## src/rtl/regfile_bypass_sb.sv

```systemverilog
// Two-read/two-write register file with a write-to-read bypass and a per-register busy
// scoreboard. Decode reads and reserves registers; writeback drives the two write ports.
module regfile_bypass_sb #(
  parameter int DATA_W     = 32,
  parameter int ADDR_W     = 5,
  parameter bit INIT_INDEX = 1'b1
) (
  input  logic              clk,
  input  logic              rst,
  input  logic [ADDR_W-1:0] rd_addr1,
  input  logic [ADDR_W-1:0] rd_addr2,
  output logic [DATA_W-1:0] rd_data1,
  output logic [DATA_W-1:0] rd_data2,
  output logic              rd_busy1,
  output logic              rd_busy2,
  input  logic              wr_en0,
  input  logic              wr_en1,
  input  logic [ADDR_W-1:0] wr_addr0,
  input  logic [ADDR_W-1:0] wr_addr1,
  input  logic [DATA_W-1:0] wr_data0,
  input  logic [DATA_W-1:0] wr_data1,
  input  logic              rsv_en,
  input  logic [ADDR_W-1:0] rsv_addr,
  output logic [ADDR_W:0]   busy_cnt
);

  localparam int DEPTH = 1 << ADDR_W;

  logic [DATA_W-1:0] mem_rd [DEPTH];
  logic [DEPTH-1:0]  busy_vec;
  logic [DEPTH-1:0]  busy_nxt;
  logic [ADDR_W:0]   busy_cnt_q, busy_cnt_d;

  genvar gi;

  // One storage word and busy bit per register; entry 0 is a constant zero that never goes busy.
  for (gi = 0; gi < DEPTH; gi++) begin : g_reg
    if (gi == 0) begin : g_zero
      assign mem_rd[gi]   = '0;
      assign busy_vec[gi] = 1'b0;
      assign busy_nxt[gi] = 1'b0;
    end else begin : g_word
      localparam logic [ADDR_W-1:0] IDX      = ADDR_W'(gi);
      localparam logic [DATA_W-1:0] INIT_VAL = INIT_INDEX ? DATA_W'(gi) : '0;

      logic [DATA_W-1:0] word_q, word_d;
      logic              busy_q, busy_d;
      logic              wr_hit0, wr_hit1;

      // Port 1 overrides port 0; a reservation beats the clear from a same-cycle write.
      always_comb begin
        wr_hit0 = wr_en0 && (wr_addr0 == IDX);
        wr_hit1 = wr_en1 && (wr_addr1 == IDX);
        word_d  = word_q;
        if (wr_hit0) word_d = wr_data0;
        if (wr_hit1) word_d = wr_data1;
        busy_d = busy_q;
        if (wr_hit0 || wr_hit1) busy_d = 1'b0;
        if (rsv_en && (rsv_addr == IDX)) busy_d = 1'b1;
      end

      always_ff @(posedge clk) begin
        if (rst) begin
          word_q <= INIT_VAL;
          busy_q <= 1'b0;
        end else begin
          word_q <= word_d;
          busy_q <= busy_d;
        end
      end

      assign mem_rd[gi]   = word_q;
      assign busy_vec[gi] = busy_q;
      assign busy_nxt[gi] = busy_d;
    end
  end

  logic [ADDR_W-1:0] rd_addr [2];
  logic [DATA_W-1:0] rd_val  [2];
  logic              rd_bsy  [2];

  assign rd_addr[0] = rd_addr1;
  assign rd_addr[1] = rd_addr2;

  // A reader hitting a same-cycle write sees the new value and not-busy together.
  for (gi = 0; gi < 2; gi++) begin : g_rd
    logic              hit0, hit1;
    logic [DATA_W-1:0] val;
    logic              bsy;

    always_comb begin
      hit0 = wr_en0 && (wr_addr0 == rd_addr[gi]) && (rd_addr[gi] != '0);
      hit1 = wr_en1 && (wr_addr1 == rd_addr[gi]) && (rd_addr[gi] != '0);
      val  = mem_rd[rd_addr[gi]];
      if (hit0) val = wr_data0;
      if (hit1) val = wr_data1;
      bsy = busy_vec[rd_addr[gi]] && !(hit0 || hit1);
    end

    assign rd_val[gi] = val;
    assign rd_bsy[gi] = bsy;
  end

  assign rd_data1 = rd_val[0];
  assign rd_data2 = rd_val[1];
  assign rd_busy1 = rd_bsy[0];
  assign rd_busy2 = rd_bsy[1];

  always_comb begin
    busy_cnt_d = '0;
    for (int i = 0; i < DEPTH; i++) begin
      busy_cnt_d = busy_cnt_d + {{ADDR_W{1'b0}}, busy_nxt[i]};
    end
  end

  always_ff @(posedge clk) begin
    if (rst) busy_cnt_q <= '0;
    else     busy_cnt_q <= busy_cnt_d;
  end

  assign busy_cnt = busy_cnt_q;

endmodule

```

## config.mk

```make
export PLATFORM = asap7
export DESIGN_NAME = regfile_bypass_sb
export DESIGN_NICKNAME = d
export VERILOG_FILES = /design/src/rtl/regfile_bypass_sb.sv
export SDC_FILE = /design/constraint.sdc
export NUM_CORES = 2
export LEC_CHECK = 0
export ABC_AREA = 1
export BUFFER_PORTS_ARGS = -buffer_cell BUFx2_ASAP7_75t_R
export CAP_MARGIN = 5
export CORE_ASPECT_RATIO = 1.1
export CORE_MARGIN = 1
export CORE_UTILIZATION = 53
export CORNER = WC
export DETAILED_ROUTE_END_ITERATION = 8
export GPL_TIMING_DRIVEN = 0
export PLACE_DENSITY = 0.75
export SYNTH_ARGS = -nofsm -noshare
export SYNTH_HDL_FRONTEND = slang
export SYNTH_SLANG_ARGS = --single-unit
```

## constraint.sdc

```tcl
# times in ps, capacitances in fF
create_clock -name clk -period 1160 [get_ports clk]
set_input_delay 174 -clock clk [delete_from_list [all_inputs] [get_ports clk]]
set_output_delay 174 -clock clk [all_outputs]
set_load 1 [all_outputs]
```

==> impl_metrics.env <==
export IMPL_status="finished, violations left"
export IMPL_violations="setup timing"
export IMPL_p_total_uw=2307
export IMPL_cts_buffers=59
export IMPL_register_area_um2=299.8
export IMPL_clk_pin_slew_ps=25
export IMPL_nNetsFinal=11270
export IMPL_comb_power_share=0.255
export IMPL_drt_iter0_markers=4265
export IMPL_period_minus_slack_ps=1241
export IMPL_mostFrequentLayoutCell="AOI21x1"
export IMPL_startpoint_type="primary input"
export IMPL_start_util=0.5316
export IMPL_p_sw_uw=788.5
export IMPL_crit_top_cell="FAx1"
export IMPL_multi_input_area_um2=823.2
export IMPL_wirelength_m2_um=14620
export IMPL_tns_ps=-246.5
export IMPL_drv_slew=0
export IMPL_grt_pass1_vias=102800
export IMPL_route_m4_wl_um=18240
export IMPL_fmax_ghz=0.8056
export IMPL_cts_buffer_depth=3
export IMPL_vias=132200
export IMPL_grt_pass1_wl_um=92040
export IMPL_clk_insertion_delay_late_ps=150
export IMPL_period_share=1.070
export IMPL_wl_per_cell_um=6.398
export IMPL_placed_area_um2=1269
export IMPL_clockRootBuffer="BUFx16f"
export IMPL_crit_arrival_ps=1359
export IMPL_power_switching_share=0.3418
export IMPL_cap_violations=0
export IMPL_top_layer_used="M7"
export IMPL_netlist_area_leader_share=0.2406
export IMPL_coreArea_um2=2344
export IMPL_crit_family="adder cells"
export IMPL_gr_usage_all_layers=0.3337
export IMPL_routed_wl_um=74690
export IMPL_grt_max_degree=24
export IMPL_pwr_share_clk=0.367
export IMPL_num_io_pins=166
export IMPL_layout_drive_gt1_share=0.2405
export IMPL_critPathMaxStageDelay_ps=132
export IMPL_portBuffers=123
export IMPL_final_cell_mix="AOI21x1, OAI21x1, NOR2x1, AO21x1, BUFx2"
export IMPL_rr_startpoint="g_reg[6].g_word.busy_q"
export IMPL_critPathBufInv=9
export IMPL_hold_depth=1
export IMPL_die_w_um=48.23
export IMPL_clock_sinks=1028
export IMPL_die_h_um=52.85
export IMPL_cp_depth=23
export IMPL_ir_worst_vdd_mv=1.746
export IMPL_setup_ws_ps=-81.34
export IMPL_crit_path_cell_trace="BUFx3 -> INVx4 -> NAND2x2 -> BUFx12f -> NOR2x2 -> NOR2x2 -> AOI22x1 -> FAx1 -> FAx1 -> INVx1 -> FAx1 -> INVx1 -> FAx1 -> INVx1 -> FAx1 -> INVx1 -> FAx1 -> INVx1 -> FAx1 -> INVx1 -> FAx1 -> FAx1 -> AND2x2"
export IMPL_htreeDepth=2
export IMPL_hold_buffers=0
export IMPL_synth_nets=11030
export IMPL_synthCells=10910
export IMPL_dieArea_um2=2549
export IMPL_n_fill_cell=12520
export IMPL_setup_viol=4
export IMPL_yosys_area_top_type="DFFHQNx1"
export IMPL_fin_area_um2=1310
export IMPL_wl_m3_um=26590
export IMPL_hold_path_class="reg -> reg"
export IMPL_final_util=0.5590
export IMPL_clock_skew_ps=14.96
export IMPL_regToRegEndpoint="busy_cnt[2]"
export IMPL_first_pass_iters=6
export IMPL_min_to="g_reg[7].g_word.word_q[2]"
export IMPL_synthDistinctLibCells=45
export IMPL_critPathRequiredTime_ps=1277
export IMPL_ant_nets=0
export IMPL_ys_seq_elements=1028
export IMPL_finalHoldViolations=0
export IMPL_drc=0
export IMPL_rows=188
export IMPL_ff2ff_path_depth=18
export IMPL_rsz0062_at_grt="yes"
export IMPL_power_frac_seq=0.378
export IMPL_endpoint_kind="flop"
export IMPL_cellLeakagePower_uw=17.12
export IMPL_area_growth_pct=5.152
export IMPL_via_per_inst=11.32
export IMPL_tightest_slew_ps=256.5
export IMPL_r2r_slack_ps=51
export IMPL_dp_hpwl_um=55860
export IMPL_synth_area_per_cell_um2=0.1142
export IMPL_cp_max_fo=5
export IMPL_grt_ovfl_total=0
export IMPL_place_gp_congestion=0.9487
export IMPL_yosys_warnings=1
export IMPL_synthesis_area_um2=1246
export IMPL_max_slew_margin=0.1986
export IMPL_cts_tree="done"
export IMPL_synthTopCellsByArea="DFFHQNx1, AOI21x1, OAI21x1"
export IMPL_seq_area_frac_synth=0.2406
export IMPL_whs_ps=89.65
export IMPL_intPower_uw=1501
export IMPL_cpMaxStageDelayCell="FAx1"
export IMPL_min_from="g_reg[7].g_word.word_q[2]"
export IMPL_critPathKind="in -> reg"
export IMPL_cellPowerDensity_nw_per_um2=1761
export IMPL_diodes=0
## timing repair
action,in CTS,in global routing
gates resized for setup,47,12
pin swaps,34,25
gates cloned,0,1
setup buffers,35,23
hold endpoints to repair,0,0
endpoints found under the setup margin,5,4
## per-layer routing
metal	global-route usage	up-vias
M1	-	37090
M2	0.5087	64250
M3	0.5212	20670
M4	0.3266	7890
M5	0.2949	2032
M6	0.06439	254
M7	0.01282	-
## worst reg2reg max path: stages (launching register included)
cell and delay (ps):
DFFHQNx1 101, INVx1 26, AOI22x1 37, FAx1 138
FAx1 120, INVx1 35, FAx1 69, INVx1 30
FAx1 63, INVx1 29, FAx1 67, INVx1 31
FAx1 61, INVx1 28, FAx1 38, INVx1 29
FAx1 57, FAx1 85, AND2x2 44
## cells in the mapped netlist (all sizes together)
cell	n
MAJ	1
AOI22	79
OAI21	1500
AO21	1150
INV	715
XNOR2	6
NAND3	54
AOI221	2
OA22	2
AND3	74
NOR3	18
FA	24
BUF	1179
XOR2	15
OAI22	4
AO32	5
AND2	273
DFFHQN	1028
NAND2	764
OA21	801
TIELO	1
AO22	34
OR3	272
NOR2	1299
AND4	2
OR4	15
AOI211	27
AOI21	1557
OR2	10
## per-stage QoR
step	worst slack (ps)	cells
2_1_floorplan	-61.49	10910
5_1_grt	-89.46	11670
6_report	-81.34	11670
4_1_cts	-29.41	11650
3_5_place_dp	-317.5	11510
3_3_place_gp	-320.2	11510
## kinds of logic after synthesis
family	synth area share
compound gates	0.4508
simple gates	0.2018
buf+inv	0.1000
flops	0.2406
fa+ha+maj	0.004037
xor+xnor	0.002703
other cells	0.00003511
## cell type report
cell class	count	share of cell area
well taps	471	0.01048
repair buffers	182	0.01036
flip-flops and latches	1028	0.2288
clock inverters	18	0.001347
plain buffers	1179	0.07132
inverters	715	0.02461
clock buffers	91	0.02464
multi-input cells	7988	0.6284
tie cells	1	0.00003339
## power by group through the flow
| stage | logic [µW] | registers [µW] | clock network, µW |
|---|---|---|---|
| global placement | 531 | 900 | 0 |
| floorplan | 355 | 896 | 0 |
| CTS | 537 | 873 | 815 |
| finish | 587 | 873 | 847 |
| detailed placement | 534 | 900 | 0 |
| global route | 560 | 873 | 840 |
## state kept, by name, indices dropped and copies added, names as in the netlist
signal / count
g.g_word.busy_q: 31
g.g_word.word_q: 992
busy_cnt: 5
## worst max-delay path by stage
| stage | startpoint | endpoint |
|---|---|---|
| 2_1_floorplan | wr_addr0[2] | busy_cnt[2] |
| 6_report | wr_addr0[4] | busy_cnt[2] |
| 4_1_cts | wr_addr0[2] | busy_cnt[2] |
| 5_1_grt | wr_addr0[2] | busy_cnt[2] |
| 3_3_place_gp | wr_en0 | busy_cnt[2] |
| 3_5_place_dp | wr_en0 | busy_cnt[2] |
(Power assumes the default switching activity.)
